--- src/rtl/hypot_pkg.sv ---
// Shared types and width helpers for the sequential hypotenuse block.
package hypot_pkg;

   typedef enum logic [1:0] {
      IDLE   = 2'd0,
      SQUARE = 2'd1,
      ITER   = 2'd2,
      DONE   = 2'd3
   } state_t;

   function automatic int root_w(input int w);
      return w + 1;
   endfunction

   function automatic int sum_w(input int w);
      return 2 * w + 1;
   endfunction

endpackage

--- src/rtl/isqrt_step.sv ---
// One restoring square-root digit: brings down a bit pair and decides one root bit.
module isqrt_step #(
   parameter int W = 8
) (
   input  logic [W+2:0] rem_in,
   input  logic [W:0]   root_in,
   input  logic [1:0]   pair,
   output logic [W+2:0] rem_out,
   output logic [W:0]   root_out
);

   logic [W+4:0] rem_sh;
   logic [W+2:0] trial;
   logic         take;

   // The remainder never exceeds twice the partial root, so W+3 bits hold it
   // after either branch; only the compare needs the full shifted width.
   always_comb begin
      rem_sh   = {rem_in, pair};
      trial    = {root_in, 2'b01};
      take     = (rem_sh >= {2'b00, trial});
      rem_out  = take ? (rem_sh[W+2:0] - trial) : rem_sh[W+2:0];
      root_out = {root_in[W-1:0], take};
   end

endmodule

--- src/rtl/hypot_seq.sv ---
// Sequential integer hypotenuse: root = isqrt(x*x + y*y), one root bit per cycle.
// Optional round-to-nearest of the root is enabled by defining HYPOT_ROUND_EN.
//
// state  | meaning
// IDLE   | in_ready high, waiting for an operand pair
// SQUARE | registers x*x + y*y, arms the iteration counter
// ITER   | one root bit per cycle; on terminal count latches the result
// DONE   | out_valid held with a stable result until out_ready
module hypot_seq
   import hypot_pkg::*;
#(
   parameter int W = 8
) (
   input  logic         clk,
   input  logic         rst_n,
   input  logic         in_valid,
   output logic         in_ready,
   input  logic [W-1:0] x,
   input  logic [W-1:0] y,
   output logic         out_valid,
   input  logic         out_ready,
   output logic [W:0]   root,
   output logic         exact
);

   localparam int RW = root_w(W);
   localparam int SW = sum_w(W);
   localparam int CW = $clog2(W + 2);

   state_t        state;
   logic [W-1:0]  x_q;
   logic [W-1:0]  y_q;
   logic [SW:0]   sum_q;
   logic [RW+1:0] rem_q;
   logic [RW-1:0] part_q;
   logic [CW-1:0] cnt;

   logic [SW-1:0] sum_c;
   logic [RW+1:0] rem_nx;
   logic [RW-1:0] part_nx;
   logic [RW-1:0] root_fin;

   assign sum_c = SW'(x_q) * SW'(x_q) + SW'(y_q) * SW'(y_q);

   // sum_q is kept one bit wider than the sum so it splits into whole bit
   // pairs; it shifts left as pairs are consumed, top pair feeds the step.
   isqrt_step #(.W(W)) u_step (
      .rem_in   (rem_q),
      .root_in  (part_q),
      .pair     (sum_q[SW:SW-1]),
      .rem_out  (rem_nx),
      .root_out (part_nx)
   );

`ifdef HYPOT_ROUND_EN
   assign root_fin = part_q + RW'(rem_q > {2'b00, part_q});
`else
   assign root_fin = part_q;
`endif

   always_ff @(posedge clk or negedge rst_n) begin
      if (!rst_n) begin
         state     <= IDLE;
         in_ready  <= 1'b0;
         out_valid <= 1'b0;
         x_q       <= '0;
         y_q       <= '0;
         sum_q     <= '0;
         rem_q     <= '0;
         part_q    <= '0;
         cnt       <= '0;
         root      <= '0;
         exact     <= 1'b0;
      end else begin
         case (state)
            IDLE: begin
               if (in_valid && in_ready) begin
                  x_q      <= x;
                  y_q      <= y;
                  in_ready <= 1'b0;
                  state    <= SQUARE;
               end else begin
                  in_ready <= 1'b1;
               end
            end
            SQUARE: begin
               sum_q  <= {1'b0, sum_c};
               rem_q  <= '0;
               part_q <= '0;
               cnt    <= CW'(RW);
               state  <= ITER;
            end
            ITER: begin
               if (cnt != '0) begin
                  rem_q  <= rem_nx;
                  part_q <= part_nx;
                  sum_q  <= {sum_q[SW-2:0], 2'b00};
                  cnt    <= cnt - CW'(1);
               end else begin
                  root      <= root_fin;
                  exact     <= (rem_q == '0);
                  out_valid <= 1'b1;
                  state     <= DONE;
               end
            end
            DONE: begin
               if (out_ready) begin
                  out_valid <= 1'b0;
                  in_ready  <= 1'b1;
                  state     <= IDLE;
               end
            end
            default: begin
               in_ready  <= 1'b0;
               out_valid <= 1'b0;
               state     <= IDLE;
            end
         endcase
      end
   end

endmodule

--- config.mk ---
export PLATFORM = asap7
export DESIGN_NAME = hypot_seq
export DESIGN_NICKNAME = d
export VERILOG_FILES = /design/src/rtl/hypot_pkg.sv /design/src/rtl/isqrt_step.sv /design/src/rtl/hypot_seq.sv
export SDC_FILE = /design/constraint.sdc
export NUM_CORES = 1
export LEC_CHECK = 0
export BUFFER_PORTS_ARGS = -buffer_cell BUFx2_ASAP7_75t_R
export CORE_MARGIN = 1.5
export CORE_UTILIZATION = 50
export CORNER = BC
export DETAILED_ROUTE_END_ITERATION = 8
export PLACE_DENSITY = 0.69
export SYNTH_ARGS = -nofsm -noshare
export SYNTH_HDL_FRONTEND = slang
export SYNTH_HIERARCHICAL = 1
export SYNTH_MINIMUM_KEEP_SIZE = 0
export SYNTH_SLANG_ARGS = --single-unit
export TNS_END_PERCENT = 5
--- constraint.sdc ---
# times in ps, capacitances in fF
create_clock -name clk -period 955 [get_ports clk]
set_input_delay 143.25 -clock clk [delete_from_list [all_inputs] [get_ports clk]]
set_output_delay 143.25 -clock clk [all_outputs]
set_load 1 [all_outputs]
Word-level counts from Yosys, hierarchy flattened
Cells that the tools add are included.
Word-level totals
  memories: 0
  memory bits (writable): 0
  bits in read-only memories: 0
  latch bits: 0
  flip-flop bits (word level): 72
  bits of input ports: 20
  logic and storage cells: 57
  output and inout bits: 12
Operators by class
  reduce and logical (&&, ||, !) cells: 13
  bitwise operators: 1
  divide/modulo/power cells: 0
  $add $sub $neg: 3
  order comparisons: 1
  equal/unequal tests: 7
  multipliers: 2
  shifts and indexed selects: 0
  multiplexer cells: 19
Operators with widths (number)
  $pmux W18 S2: 1
  $mul A8 B8 Y16: 2
  $mux W11: 2
  $pmux W11 S2: 1
  $mux W18: 1
  $pmux W9 S2: 1
  $add A16 B16 Y17: 1
  $ge A13 B11 Y1: 1
  $logic_not A11 Y1: 1
  $sub A11 B11 Y11: 1
  $mux W9: 1
  $ne A2 B2 Y1 const B: 4
  $pmux W2 S4: 1
  $pmux W4 S2: 1
  $reduce_and A2 Y1: 4
  $mux W2: 3
  $reduce_and A3 Y1: 2
  $reduce_bool A2 Y1: 3
  $eq A2 B2 Y1 const B: 2
  $mux W1: 4
  $mux W4: 1
  $pmux W1 S2: 2
  $reduce_bool A4 Y1: 1
  $sub A4 B1 Y4 const B: 1
  other kinds (4): 4

Logic depth before layout (Yosys ltp)
Gate-level depths: netlist of the first run.
  word-level depth: 4
  depth in mapped cells: 20
  gate-level depth less buffers: 20

Cells and area by module
Netlist of the first run, hierarchy kept.
Modules (own cells, without submodules)
  hypot_seq: seq. area each 27.294 sq um, cells an instance 740, area each 94.128 sq um, instances 1
  isqrt_step: seq. area each 0.000 sq um, cells an instance 97, area each 10.600 sq um, instances 1

Worst setup path before layout of the first run
OpenSTA, ideal clock, no wires.
  kind: register to register
  from: reg x_q[6]
  to: reg sum_q[15]
  required time: 940.3 ps
  arrival time: 582.1 ps
  library setup time: 14.7 ps
  setup slack: 358.2 ps
  buffers on the path: 1
  period minus slack after synthesis: 596.8 ps
  cell stages (with the launch flop): 20
  cells stage by stage: DFFASRHQNx1 > BUFx2 > NOR2x1 > XNOR2x2 > FAx1 > FAx1 > FAx1 > INVx1 > FAx1 > INVx1 > FAx1 > INVx1 > FAx1 > MAJx2 > OA211x2 > OR4x2 > OA211x2 > NOR3x2 > AND3x1 > AO211x2
Between the ends
  word-level cells in the longest chain between the ends: 3
RTL lines
  from (decl): RTL line hypot_seq.sv:31  | logic [W-1:0] x_q;
  from (signal assigned): RTL line hypot_seq.sv:66  | x_q <= '0;
  from (signal assigned): RTL line hypot_seq.sv:78  | x_q <= x;
  $mul A8 B8 Y16: RTL line hypot_seq.sv:43  | assign sum_c = SW'(x_q) * SW'(x_q) + SW'(y_q) * SW'(y_q);
  $add A16 B16 Y17: RTL line hypot_seq.sv:43
  $pmux W18 S2: RTL line hypot_seq.sv:75  | case (state)
  to (signal assigned): RTL line hypot_seq.sv:87  | sum_q <= {1'b0, sum_c};
  to (signal assigned): RTL line hypot_seq.sv:97  | sum_q <= {sum_q[SW-2:0], 2'b00};
  to (decl): RTL line hypot_seq.sv:33  | logic [SW:0] sum_q;
Every way passes these cells.
A chain may end at the register's enable or synchronous reset.

Worst setup path after layout of the first run
  from: reg x_q[2]
  to: reg sum_q[15]
The elaborated chain is that of the path after synthesis.

==> tab_implementation.tex, run 1 <==
\begin{tabular}{lr}
\hline
Metric & Value \\
\hline
\multicolumn{2}{l}{\textbf{Status}} \\
\quad Status & complete, no violations \\
\multicolumn{2}{l}{\textbf{Synth}} \\
\quad Compound-Gate Fraction of Synth Area & 17.9\% \\
\quad Average cell area after synthesis & 0.125 µm² \\
\quad Syn Inst Count & 837 \\
\quad List of most frequent post-synthesis cells & 156 x INVx1\_ASAP7\_75t\_R, 72 x DFFASRHQNx1\_ASAP7\_75t\_R, 68 x AO21x1\_ASAP7\_75t\_R \\
\quad Netlist cell types & 45 \\
\quad Area share of the largest cell type after synthesis & 26.1\% \\
\quad Share of synthesized cell area in and, or, nand and nor gates & 18.7\% \\
\quad Part of the Yosys area used for sequential elements & 26.1\% \\
\quad Proportion of register bits with asynchronous set or reset after synthesis & 100\% \\
\quad Dominant combinational cell family by area after synthesis & simple AND/OR/NAND/NOR gates \\
\quad Library cell with the highest instance count after synthesis & INVx1\_ASAP7\_75t\_R \\
\quad Adder and majority gate portion of the synthesized area & 14.9\% \\
\quad Cells taking the most area after synthesis & DFFASRHQNx1\_ASAP7\_75t\_R 26\%, FAx1\_ASAP7\_75t\_R 11\%, XNOR2x2\_ASAP7\_75t\_R 9.0\% \\
\quad Primary flip-flop cell chosen by synthesis mapping & DFFASRHQNx1\_ASAP7\_75t\_R \\
\quad Synthesized flop and latch total & 72 \\
\quad Post-synthesis xor/xnor area fraction & 12.2\% \\
\quad Yosys top cell by area & DFFASRHQNx1\_ASAP7\_75t\_R \\
\quad Synthesized cell area & 105 µm² \\
\quad Synthesis Warnings & 33 \\
\multicolumn{2}{l}{\textbf{Worst setup path}} \\
\quad Cell-by-cell trace of the critical path & NOR2x1 -> XNOR2x2 -> XNOR2x2 -> FAx1 -> FAx1 -> FAx1 -> INVx1 -> FAx1 -> INVx1 -> FAx1 -> INVx1 -> FAx1 -> MAJx2 -> OA211x2 -> OR4x2 -> OA211x2 -> NOR3x2 -> AND3x1 -> AO211x2 \\
\quad Cells on worst reg2reg path & 19 \\
\quad Req. time, crit path & 991 ps \\
\quad Class of the most critical setup path & flop to flop \\
\quad Data arrival time of the worst path & 699 ps \\
\quad R2R setup slack & 292 ps \\
\quad Critical path origin & x\_q[2]\$\_DFFE\_PN0P\_ \\
\quad Setup crit start kind & flop \\
\quad RR Startpoint & x\_q[2]\$\_DFFE\_PN0P\_ \\
\quad Slowest library cell on the worst path & DFFASRHQNx1\_ASAP7\_75t\_R \\
\quad Worst path max stage delay & 87 ps \\
\quad Critical Path Sink Type & flop \\
\quad Buf+Inv Stages, Crit Path & 3 \\
\quad Cell repeated most along the worst path & FAx1\_ASAP7\_75t\_R \\
\quad Max FO, Critical Path & 15 \\
\quad Endpoint of the worst-slack reg-to-reg timing path & sum\_q[15]\$\_DFFE\_PN0P\_ \\
\quad Cell family with the largest share of critical-path delay & adder cells \\
\multicolumn{2}{l}{\textbf{Finish}} \\
\quad Synthesis-to-finish area growth & 6.33\% \\
\quad Fraction of layout cells with a size suffix above 1 & 32.5\% \\
\quad Post-layout util & 54.0\% \\
\quad Net count, final & 981 \\
\quad Antenna diode count & 0 \\
\multicolumn{2}{l}{\textbf{Route}} \\
\quad Detailed-route DRC error count & 0 \\
\quad Avg WL per Cell & 1.75 µm \\
\quad Vias per inst & 6.61 \\
\quad Residual antenna-violating net count after detailed routing & 0 \\
\quad Drt first pass iters & 5 \\
\quad Via count & 6,700 \\
\quad Total wire length & 1770 µm \\
\quad Number of DRC violations after detailed-routing iteration 0 & 165 \\
\multicolumn{2}{l}{\textbf{Global route}} \\
\quad Grt total ovfl & 0 \\
\quad Global-route wire length before repair & 2950 µm \\
\quad Overall global routing resource usage & 7.28\% \\
\quad Vias in the first global route & 6,293 \\
\quad Pin count of the biggest net entering global routing & 73 \\
\multicolumn{2}{l}{\textbf{Timing}} \\
\quad Max Freq & 1510 MHz \\
\quad Final-report setup violation count & 0 \\
\quad Max Clock Skew & 4.74 ps \\
\quad Tmin final & 663 ps \\
\quad Final hold vios & 0 \\
\quad Slew Limit Fails & 0 \\
\quad Transition time at the pin with the least slew margin & 238 ps \\
\quad Worst hold slack after final layout & 38.3 ps \\
\quad Worst slew margin & 25.7\% \\
\quad Final cycle utilization of the critical path & 69.4\% \\
\quad Setup repair after global routing missed its margin & false \\
\quad Final-layout setup total negative slack & 0 ps \\
\multicolumn{2}{l}{\textbf{Die}} \\
\quad I/O Pins & 32 \\
\quad Row cnt & 53 \\
\quad Vertical die dimension & 17.5 µm \\
\quad Floorplan Core Area & 206 µm² \\
\quad Die Footprint & 305 µm² \\
\quad Starting density of the core & 50.8\% \\
\quad Die X & 17.5 µm \\
\multicolumn{2}{l}{\textbf{Clock tree}} \\
\quad Number of buffers on the longest clock path & 2 \\
\quad Clock transition at the registers of the reported paths & 21 ps \\
\quad Number of buffers inserted by hold repair at cts & 0 \\
\quad \# resized after CTS & 0 \\
\quad Clock buffers created by TritonCTS & 9 \\
\quad CTS tree & done \\
\quad Clock latency on the worst-skew pair & 50 ps \\
\quad H-tree Lvls & 3 \\
\quad Post-CTS setup repair buffer count & 0 \\
\quad Clk sinks & 72 \\
\quad Buffer type at the clock tree root & BUFx4\_ASAP7\_75t\_R \\
\multicolumn{2}{l}{\textbf{Place}} \\
\quad Routability Congestion & 0.562 \\
\quad Post-DP HPWL & 1410 µm \\
\quad IO Port Bufs & 31 \\
\multicolumn{2}{l}{\textbf{Flow run}} \\
\quad MaxCap Viol Count & 0 \\
\multicolumn{2}{l}{\textbf{Worst hold path}} \\
\quad Worst hold-check path type & flop to flop \\
\quad Endpoint, Worst Hold & out\_valid\$\_DFFE\_PN0P\_ \\
\quad Worst hold start & out\_valid\$\_DFFE\_PN0P\_ \\
\quad Worst Hold Path Cells & 1 \\
\hline
\end{tabular}
==> cell usage in the layout, fill, tap and decap left out, drive strengths merged <==
| cell | instances |
|---|---|
| AO221 | 3 |
| NAND2 | 31 |
| AO21 | 68 |
| NOR2 | 64 |
| FA | 59 |
| AO32 | 4 |
| XOR2 | 12 |
| AO222 | 1 |
| AND5 | 2 |
| XNOR2 | 67 |
| OA211 | 20 |
| AND3 | 18 |
| TIEHI | 72 |
| AOI211 | 1 |
| CKINVDC | 1 |
| AND2 | 33 |
| OAI21 | 7 |
| AOI22 | 2 |
| NOR3 | 1 |
| MAJ | 27 |
| AOI21 | 11 |
| DFFASRHQN | 72 |
| INV | 166 |
| OR4 | 6 |
| NAND3 | 1 |
| OA22 | 3 |
| AO211 | 2 |
| AO22 | 2 |
| OA222 | 1 |
| OA33 | 2 |
| AOI221 | 3 |
| BUF | 40 |
| OA21 | 43 |
| OR2 | 35 |
| OR3 | 21 |
| AND4 | 5 |
| OA31 | 1 |
==> state kept, by name, summed over array words and instances, names as in the netlist <==
register,cells
cnt,4
exact,1
in_ready,1
out_valid,1
part_q,9
rem_q,11
root,9
state,2
sum_q,18
x_q,8
y_q,8
==> cells by family after synthesis <==
kind of cell	Yosys count
and+or+nand+nor	217
buffers and inverters	208
AOI/OAI and AO/OA	174
adders and majority gates	86
xor gates and xnor gates	79
DFF	72
other	1
==> through the flow <==
stage | cells | worst slack, ps | instance area, µm²
5_1_grt | 1013 | 267 | 111
4_1_cts | 1013 | 291 | 111
3_5_place_dp | 997 | 293 | 110
6_report | 1013 | 292 | 111
3_3_place_gp | 997 | 308 | 110
2_1_floorplan | 908 | 358 | 108
==> worst max-delay path by stage <==
stage	endpoint	cells after the start	slack, ps
6_report	sum_q[15]$_DFFE_PN0P_	19	292
3_3_place_gp	sum_q[15]$_DFFE_PN0P_	19	308
3_5_place_dp	sum_q[15]$_DFFE_PN0P_	19	293
5_1_grt	sum_q[15]$_DFFE_PN0P_	19	267
2_1_floorplan	sum_q[15]$_DFFE_PN0P_	19	358
4_1_cts	sum_q[15]$_DFFE_PN0P_	19	291
==> layer usage <==
metal / wire (µm) / vias to the layer above / GRT usage (%)
M6: 0 / 0 / 0
M4: 134 / 28 / 1.80
M1: - / 2565 / -
M3: 944 / 294 / 15.7
M5: 31 / 0 / 1.39
M7: 0 / - / 0
M2: 664 / 3813 / 16.3
==> layout make-up <==
cell class              count  area, µm²
fillers                  1137       95.0
clock buffers               9      0.919
repair buffers             31       2.26
multi-input cells         556       66.7
tie cells                  72       3.15
flip-flops and latches     72       27.3
inverters                 160       7.06
clock inverters             7      0.875
well taps                 106       3.09
Power of run 1 is not shown: default switching activity piles up to over one toggle a cycle in this logic, so the estimate is an artifact.
==> run 2: changes to the inputs <==
--- a/config.mk
+++ b/config.mk
@@ -10,7 +10,7 @@
 export CORE_UTILIZATION = 50
 export CORNER = BC
 export DETAILED_ROUTE_END_ITERATION = 8
-export PLACE_DENSITY = 0.69
+export PLACE_DENSITY = 0.71
 export SYNTH_ARGS = -nofsm -noshare
 export SYNTH_HDL_FRONTEND = slang
 export SYNTH_HIERARCHICAL = 1
==> constraint.sdc (replaced) <==
# times in ps, capacitances in fF
create_clock -name clk -period 570 [get_ports clk]
set_input_delay 85.5 -clock clk [delete_from_list [all_inputs] [get_ports clk]]
set_output_delay 85.5 -clock clk [all_outputs]
set_load 1 [all_outputs]
==> run 2 against run 1 <==
  * Sequential share of layout area is 1.2 points lower
  * First-iteration DRC count is 1.8% lower
  * Clock-buffer cell count is 2 higher
  * Worst hold slack hardly changed
  * Global-route usage is 0.11 points higher
  * Routed wire length is 1.6% higher
  * Clock skew is 0.64 ps lower
  * Via count is 4.8% higher
  * Die area stayed put
  * Critical path depth is 3 higher
  * Worst setup slack worse by 290 ps
  * Largest cell class unchanged
  * Highest routed layer unchanged
==> tab_implementation.tex, run 2 (same netlist as run 1, synthesis figures left out) <==
\begin{tabular}{lr}
\hline
Metric & Value \\
\hline
\multicolumn{2}{l}{\textbf{Status}} \\
\quad Status & complete, no violations \\
\multicolumn{2}{l}{\textbf{Finish}} \\
\quad Commonest non-fill, non-tap cell in the layout & INVx1\_ASAP7\_75t\_R \\
\quad Largest register by flop count & sum\_q \\
\quad Net count, final & 1,042 (+6.2\%) \\
\quad Post-layout util & 56.8\% (+2.8 points) \\
\quad Antenna diode count & 0 (unchanged) \\
\quad Most frequent cells in the layout & 156 x INVx1\_ASAP7\_75t\_R, 72 x DFFASRHQNx1\_ASAP7\_75t\_R, 72 x TIEHIx1\_ASAP7\_75t\_R \\
\quad Flip-flop count of the largest register, all copies and words added & 18 (unchanged) \\
\quad Fraction of layout cells with a size suffix above 1 & 37.3\% (+4.8 points) \\
\quad Fillers & 1,104 (-2.9\%) \\
\quad Biggest registers after layout & sum\_q: 18 flops, rem\_q: 11 flops \\
\quad Synthesis-to-finish area growth & 11.8\% \\
\quad Total area of sequential cells & 27.3 µm² (unchanged) \\
\quad Multi-input gate area & 67.0 µm² (+0.44\%) \\
\multicolumn{2}{l}{\textbf{Place}} \\
\quad Post-DP HPWL & 1420 µm (+0.74\%) \\
\quad Routability Congestion & 0.554 (-1.5\%) \\
\quad IO Port Bufs & 31 (unchanged) \\
\multicolumn{2}{l}{\textbf{Clock tree}} \\
\quad Buffer type at the clock tree root & BUFx4\_ASAP7\_75t\_R \\
\quad Clock buffers created by TritonCTS & 9 (unchanged) \\
\quad Number of buffers inserted by hold repair at cts & 0 (unchanged) \\
\quad Number of buffers on the longest clock path & 2 (unchanged) \\
\quad Clock transition at the registers of the reported paths & 19 ps (-2 ps) \\
\quad H-tree Lvls & 3 (unchanged) \\
\quad Clk sinks & 72 (unchanged) \\
\quad Clock latency on the worst-skew pair & 48 ps (-2 ps) \\
\quad CTS tree & done \\
\multicolumn{2}{l}{\textbf{Route}} \\
\quad Wire length on M4 & 103 µm (-23\%) \\
\quad Detailed-route DRC error count & 0 (unchanged) \\
\quad Drt first pass iters & 5 (unchanged) \\
\quad Via count & 7,021 (+4.8\%) \\
\quad Vias per inst & 6.54 (-1.2\%) \\
\quad Total wire length & 1800 µm (+1.6\%) \\
\quad Wl on M2 & 665 µm (+0.15\%) \\
\quad Avg WL per Cell & 1.68 µm (-4.2\%) \\
\quad Total M3 wirelength after detailed routing & 1010 µm (+6.5\%) \\
\quad Number of DRC violations after detailed-routing iteration 0 & 162 (-1.8\%) \\
\quad Residual antenna-violating net count after detailed routing & 0 (unchanged) \\
\multicolumn{2}{l}{\textbf{Die}} \\
\quad Starting density of the core & 50.8\% (unchanged) \\
\quad Floorplan Core Area & 206 µm² (unchanged) \\
\quad I/O Pins & 32 (unchanged) \\
\quad Row cnt & 53 (unchanged) \\
\quad Die X & 17.5 µm (unchanged) \\
\quad Die Footprint & 305 µm² (unchanged) \\
\quad Vertical die dimension & 17.5 µm (unchanged) \\
\multicolumn{2}{l}{\textbf{Worst hold path}} \\
\quad Worst hold-check path type & flop to flop \\
\multicolumn{2}{l}{\textbf{Timing}} \\
\quad Slew Limit Fails & 0 (unchanged) \\
\quad Final-layout setup total negative slack & 0 ps (unchanged) \\
\quad Tmin final & 568 ps (-94.6 ps) \\
\quad Final hold vios & 0 (unchanged) \\
\quad Max Clock Skew & 4.10 ps (-0.639 ps) \\
\quad Setup repair after global routing missed its margin & true \\
\quad Transition time at the pin with the least slew margin & 246 ps (+7.80 ps) \\
\quad Final-report setup violation count & 0 (unchanged) \\
\quad Final cycle utilization of the critical path & 99.7\% (+30 points) \\
\quad Worst slew margin & 23.2\% (-2.4 points) \\
\quad Max Freq & 1760 MHz (+17\%) \\
\multicolumn{2}{l}{\textbf{Global route}} \\
\quad Grt total ovfl & 0 (unchanged) \\
\quad Overall global routing resource usage & 7.39\% (+0.11 points) \\
\quad Pin count of the biggest net entering global routing & 73 (unchanged) \\
\quad Global-route wire length before repair & 3020 µm (+2.2\%) \\
\quad Vias in the first global route & 6,613 (+5.1\%) \\
\multicolumn{2}{l}{\textbf{Worst setup path}} \\
\quad Worst path max stage delay & 51 ps (-37 ps) \\
\quad Class of the most critical setup path & flop to flop \\
\quad Cell repeated most along the worst path & FAx1\_ASAP7\_75t\_R \\
\quad Setup crit start kind & flop \\
\quad Data arrival time of the worst path & 604 ps (-95 ps) \\
\quad Critical Path Sink Type & flop \\
\quad Cell-by-cell trace of the critical path & BUFx3 -> NOR2x2 -> XNOR2x2 -> XNOR2x2 -> FAx1 -> BUFx3 -> FAx1 -> BUFx3 -> FAx1 -> INVx1 -> FAx1 -> INVx1 -> FAx1 -> INVx1 -> FAx1 -> MAJx2 -> OA211x2 -> OR4x2 -> OA211x2 -> NOR3x2 -> AND3x1 -> AO211x2 \\
\quad Max FO, Critical Path & 5 (-10) \\
\quad Slowest library cell on the worst path & DFFASRHQNx1\_ASAP7\_75t\_R \\
\quad Req. time, crit path & 606 ps (-386 ps) \\
\multicolumn{2}{l}{\textbf{Flow run}} \\
\quad MaxCap Viol Count & 0 (unchanged) \\
\hline
\end{tabular}
==> run 2: changes by cell type in the layout (fill, tap and decap cells not counted), moves of 4 or more <==
cell                previous run  this run
NOR2x1_ASAP7_75t_R            64        59
BUFx3_ASAP7_75t_R              0        57
NOR2x2_ASAP7_75t_R             0         5
BUFx6f_ASAP7_75t_R             0         4
==> run 2: worst paths after layout <==
path | start | to | slack (ps) | depth (start not counted)
max | x_q[2]$_DFFE_PN0P_ | sum_q[15]$_DFFE_PN0P_ | 2 | 22
min in group asynchronous | rst_n | state[0]$_DFFE_PN0P_ | 86 | 1
min reg2reg | out_valid$_DFFE_PN0P_ | out_valid$_DFFE_PN0P_ | 38 | 1
max reg2reg | x_q[2]$_DFFE_PN0P_ | sum_q[15]$_DFFE_PN0P_ | 2 | 22
max in group asynchronous | rst_n | sum_q[6]$_DFFE_PN0P_ | 438 | 1
min | out_valid$_DFFE_PN0P_ | out_valid$_DFFE_PN0P_ | 38 | 1
==> run 2: through the flow <==
stage	setup WS (ps)	cells	instance area, µm²	hold WS, ps
after floorplan	-11.6	908	108	36.5
after global placement	-4.50	1039	114	38.2
after detailed placement	-10.7	1039	114	38.4
after CTS	0.0416	1073	117	38.7
after global routing	-16.7	1074	117	40.2
final	1.73	1074	117	38.4
==> run 2: worst max-delay path, delay by kind of cell, from the launching register on <==
kind	cells	cell delay, ps
xor+xnor	2	50
flops	1	51
fa+ha+maj	7	210
compound gates	3	74
buf+inv	6	95
simple gates	4	73
==> run 2: repair_timing <==
action / in CTS / in global routing
setup buffers: 18 / 1
endpoints found under the setup margin: 3 / 4
gates resized for setup: 1 / 0
cloned: 0 / 0
pin swaps: 25 / 9
==> run 2: final cells by class <==
cell class,instances,area share [%]
multi-input cells,556,57.2
clock inverters,5,0.398
inverters,160,6.03
clock buffers,11,1.05
well taps,106,2.64
tie cells,72,2.69
repair buffers,92,6.68
flip-flops and latches,72,23.3
==> run 2: routing by layer <==
layer | share of wire, % | GRT usage [%]
M5 | 1.6 | 1.26
M6 | 0 | 0
M2 | 37 | 16.0
M4 | 5.7 | 1.55
M7 | 0 | 0
M3 | 56 | 16.8
Power of run 2 is left out for the same reason.
==> run 3: changes to the inputs <==
--- a/config.mk
+++ b/config.mk
@@ -5,6 +5,7 @@
 export SDC_FILE = /design/constraint.sdc
 export NUM_CORES = 1
 export LEC_CHECK = 0
+export ABC_AREA = 1
 export BUFFER_PORTS_ARGS = -buffer_cell BUFx2_ASAP7_75t_R
 export CORE_MARGIN = 1.5
 export CORE_UTILIZATION = 50
==> run 3 against run 2 <==
  * Utilization down 1.1 points
  * Global-route usage down 0.071 points
  * First-iteration DRC count decreased by 2.5%
  * Highest routed layer unchanged
  * Clock-buffer cell count decreased by 2
  * Area after synthesis fell by 1.0%
  * Via count shrank 5.5%
  * Sequential cell count unchanged
  * Register-to-register slack better by 33 ps
==> tab_implementation.tex, run 3 <==
\begin{tabular}{lr}
\hline
Metric & Value \\
\hline
\multicolumn{2}{l}{\textbf{Status}} \\
\quad Status & complete, no violations \\
\multicolumn{2}{l}{\textbf{Worst setup path}} \\
\quad R2R setup slack & 34 ps (+33 ps) \\
\quad Cell-by-cell trace of the critical path & NOR2x1 -> XOR2x2 -> XOR2x2 -> FAx1 -> FAx1 -> FAx1 -> INVx1 -> FAx1 -> INVx1 -> FAx1 -> INVx1 -> FAx1 -> AOI21x1 -> OAI21x1 -> OAI21x1 -> AO21x1 -> XNOR2x2 -> NAND2x1 -> AOI21x1 \\
\quad Endpoint of the worst-slack reg-to-reg timing path & sum\_q[13]\$\_DFFE\_PN0P\_ \\
\quad Cells on worst reg2reg path & 19 (-14\%) \\
\quad RR Startpoint & x\_q[6]\$\_DFFE\_PN0P\_ \\
\quad Data arrival time of the worst path & 572 ps (-33 ps) \\
\quad Worst path max stage delay & 58 ps (+7 ps) \\
\quad Class of the most critical setup path & flop to flop \\
\quad Critical Path Sink Type & flop \\
\quad Req. time, crit path & 606 ps (about the same) \\
\quad Max FO, Critical Path & 4 (-1) \\
\quad Setup crit start kind & flop \\
\quad Slowest library cell on the worst path & FAx1\_ASAP7\_75t\_R \\
\quad Cell repeated most along the worst path & FAx1\_ASAP7\_75t\_R \\
\multicolumn{2}{l}{\textbf{Synth}} \\
\quad Proportion of register bits with asynchronous set or reset after synthesis & 100\% (unchanged) \\
\quad Average cell area after synthesis & 0.124 µm² (-0.79\%) \\
\quad Part of the Yosys area used for sequential elements & 26.3\% (+0.27 points) \\
\quad Syn Inst Count & 835 (-0.24\%) \\
\quad Yosys top cell by area & DFFASRHQNx1\_ASAP7\_75t\_R \\
\quad Netlist cell types & 45 (unchanged) \\
\quad Primary flip-flop cell chosen by synthesis mapping & DFFASRHQNx1\_ASAP7\_75t\_R \\
\quad List of most frequent post-synthesis cells & 174 x INVx1\_ASAP7\_75t\_R, 89 x NOR2x1\_ASAP7\_75t\_R, 72 x DFFASRHQNx1\_ASAP7\_75t\_R \\
\quad Cells taking the most area after synthesis & DFFASRHQNx1\_ASAP7\_75t\_R 26\%, FAx1\_ASAP7\_75t\_R 12\%, NOR2x1\_ASAP7\_75t\_R 7.5\% \\
\quad Synthesized flop and latch total & 72 (unchanged) \\
\quad Synthesis Warnings & 33 (unchanged) \\
\quad Area share of the largest cell type after synthesis & 26.3\% (+0.27 points) \\
\quad Library cell with the highest instance count after synthesis & INVx1\_ASAP7\_75t\_R \\
\quad Synthesized cell area & 104 µm² (-1.0\%) \\
\multicolumn{2}{l}{\textbf{Timing}} \\
\quad Final-layout setup total negative slack & 0 ps (unchanged) \\
\quad Max Clock Skew & 3.91 ps (-0.187 ps) \\
\quad Final hold vios & 0 (unchanged) \\
\quad Final-report setup violation count & 0 (unchanged) \\
\quad Worst slew margin & 52.2\% (+29 points) \\
\quad Final cycle utilization of the critical path & 94.0\% (-5.7 points) \\
\quad Transition time at the pin with the least slew margin & 153 ps (-92.8 ps) \\
\quad Setup repair after global routing missed its margin & false \\
\quad Slew Limit Fails & 0 (unchanged) \\
\quad Max Freq & 1870 MHz (+6.1\%) \\
\quad Tmin final & 536 ps (-32.7 ps) \\
\multicolumn{2}{l}{\textbf{Finish}} \\
\quad Most frequent cells in the layout & 174 x INVx1\_ASAP7\_75t\_R, 89 x NOR2x1\_ASAP7\_75t\_R, 72 x DFFASRHQNx1\_ASAP7\_75t\_R, 72 x TIEHIx1\_ASAP7\_75t\_R, 67 x NAND2x1\_ASAP7\_75t\_R \\
\quad Fillers & 1,090 (-1.3\%) \\
\quad Total area of sequential cells & 27.3 µm² (unchanged) \\
\quad Synthesis-to-finish area growth & 8.26\% \\
\quad Biggest registers after layout & sum\_q: 18 flops, rem\_q: 11 flops \\
\quad Net count, final & 1,004 (-3.6\%) \\
\quad Flip-flop count of the largest register, all copies and words added & 18 (unchanged) \\
\quad Fraction of layout cells with a size suffix above 1 & 21.2\% (-16 points) \\
\quad Largest register by flop count & sum\_q \\
\quad Multi-input gate area & 64.4 µm² (-3.9\%) \\
\quad Commonest non-fill, non-tap cell in the layout & INVx1\_ASAP7\_75t\_R \\
\quad Antenna diode count & 0 (unchanged) \\
\multicolumn{2}{l}{\textbf{Clock tree}} \\
\quad Number of buffers on the longest clock path & 2 (unchanged) \\
\quad Post-CTS setup repair buffer count & 0 (-18) \\
\quad H-tree Lvls & 3 (unchanged) \\
\quad Clock buffers created by TritonCTS & 9 (unchanged) \\
\quad Clock transition at the registers of the reported paths & 21 ps (+2 ps) \\
\quad \# resized after CTS & 0 (-1) \\
\quad Buffer type at the clock tree root & BUFx4\_ASAP7\_75t\_R \\
\quad Number of buffers inserted by hold repair at cts & 0 (unchanged) \\
\quad Clock latency on the worst-skew pair & 50 ps (+2 ps) \\
\quad CTS tree & done \\
\quad Clk sinks & 72 (unchanged) \\
\multicolumn{2}{l}{\textbf{Route}} \\
\quad Vias per inst & 6.42 (-1.9\%) \\
\quad Avg WL per Cell & 1.68 µm (+0.29\%) \\
\quad Residual antenna-violating net count after detailed routing & 0 (unchanged) \\
\quad Via count & 6,634 (-5.5\%) \\
\quad Total wire length & 1740 µm (-3.4\%) \\
\quad Number of DRC violations after detailed-routing iteration 0 & 158 (-2.5\%) \\
\quad Drt first pass iters & 4 (-1) \\
\quad Detailed-route DRC error count & 0 (unchanged) \\
\multicolumn{2}{l}{\textbf{Die}} \\
\quad Floorplan Core Area & 202 µm² (-2.3\%) \\
\quad Die X & 17.4 µm (-0.43\%) \\
\quad I/O Pins & 32 (unchanged) \\
\quad Row cnt & 52 (-1.9\%) \\
\quad Vertical die dimension & 17.4 µm (-0.43\%) \\
\quad Die Footprint & 303 µm² (-0.86\%) \\
\quad Starting density of the core & 51.4\% (+0.64 points) \\
\multicolumn{2}{l}{\textbf{Flow run}} \\
\quad MaxCap Viol Count & 0 (unchanged) \\
\multicolumn{2}{l}{\textbf{Place}} \\
\quad IO Port Bufs & 31 (unchanged) \\
\quad Routability Congestion & 0.588 (+6.1\%) \\
\quad Post-DP HPWL & 1430 µm (+0.50\%) \\
\multicolumn{2}{l}{\textbf{Global route}} \\
\quad Vias in the first global route & 6,501 (-1.7\%) \\
\quad Overall global routing resource usage & 7.32\% (-0.071 points) \\
\quad Global-route wire length before repair & 2970 µm (-1.5\%) \\
\quad Pin count of the biggest net entering global routing & 45 (-38\%) \\
\quad Grt total ovfl & 0 (unchanged) \\
\multicolumn{2}{l}{\textbf{Worst hold path}} \\
\quad Endpoint, Worst Hold & sum\_q[1]\$\_DFFE\_PN0P\_ \\
\quad Worst hold start & sum\_q[1]\$\_DFFE\_PN0P\_ \\
\quad Worst hold-check path type & flop to flop \\
\quad Worst Hold Path Cells & 1 (unchanged) \\
\hline
\end{tabular}
run 3: changes by cell type in the layout (fill, tap and decap cells not counted), moves of 19 or more:
cell                 delta
XNOR2x2_ASAP7_75t_R    -39
OA21x2_ASAP7_75t_R     -29
BUFx3_ASAP7_75t_R      -40
NAND2x1_ASAP7_75t_R    +36
AO22x1_ASAP7_75t_R     +21
XOR2x2_ASAP7_75t_R     +31
MAJx2_ASAP7_75t_R      -22
NOR2x1_ASAP7_75t_R     +30
OR2x2_ASAP7_75t_R      -28
OA211x2_ASAP7_75t_R    -19
OAI21x1_ASAP7_75t_R    +24
run 3: cell type report:
class                   count  share of cell area [%]
flip-flops and latches     72                    24.3
inverters                 183                    7.39
repair buffers             48                    3.34
clock inverters             7                    1.22
tie cells                  72                    2.81
well taps                 104                    2.70
clock buffers               9                   0.819
multi-input cells         539                    57.4
run 3: worst max-delay path: cells and delay by family (launching register included):
family,cells,cell delay [ps]
xor gates and xnor gates,3,78
and+or+nand+nor,2,25
DFF,1,47
AOI/OAI and AO/OA,5,75
adders and majority gates,6,241
buffers and inverters,3,53
run 3: stage by stage:
stage / hold slack [ps] / cell area, µm² / setup slack [ps] / instances / util [%]
2_1_floorplan: 35.5 / 107 / 43.4 / 906 / -
5_1_grt: 38.9 / 112 / 8.45 / 1034 / 55.6
6_report: 37.5 / 112 / 34.4 / 1034 / 55.6
3_3_place_gp: 37.1 / 110 / 39.0 / 1017 / 54.5
4_1_cts: 37.6 / 112 / 22.8 / 1033 / 55.6
3_5_place_dp: 37.6 / 110 / 27.5 / 1017 / 54.5
run 3: metal layers:
metal	vias to the layer above	GRT usage (%)	part of all wire, %	routed length, µm
M7	-	0	0	0
M6	0	0	0	0
M5	0	1.13	1.1	19
M4	21	1.78	6.4	112
M3	265	16.9	56	972
M2	3796	15.3	36	635
M1	2552	-	-	-
run 3: how the worst max path moves through the flow:
stage	startpoint	to	slack, ps	depth (start not counted)
2_1_floorplan	x_q[0]$_DFFE_PN0P_	sum_q[13]$_DFFE_PN0P_	43	20
6_report	x_q[6]$_DFFE_PN0P_	sum_q[13]$_DFFE_PN0P_	34	19
5_1_grt	y_q[1]$_DFFE_PN0P_	sum_q[15]$_DFFE_PN0P_	8	23
3_5_place_dp	y_q[1]$_DFFE_PN0P_	sum_q[14]$_DFFE_PN0P_	27	24
4_1_cts	y_q[1]$_DFFE_PN0P_	sum_q[14]$_DFFE_PN0P_	23	24
3_3_place_gp	y_q[1]$_DFFE_PN0P_	sum_q[14]$_DFFE_PN0P_	39	24
run 3: cells by family after synthesis:
group | count (synthesis) | synth area share [%]
buffers and inverters | 223 | 11.5
and+or+nand+nor | 236 | 21.0
other | 1 | 0.0422
DFF | 72 | 26.3
adders and majority gates | 64 | 12.3
AOI/OAI and AO/OA | 171 | 18.3
xor gates and xnor gates | 68 | 10.6
Power of run 3 is left out for the same reason.
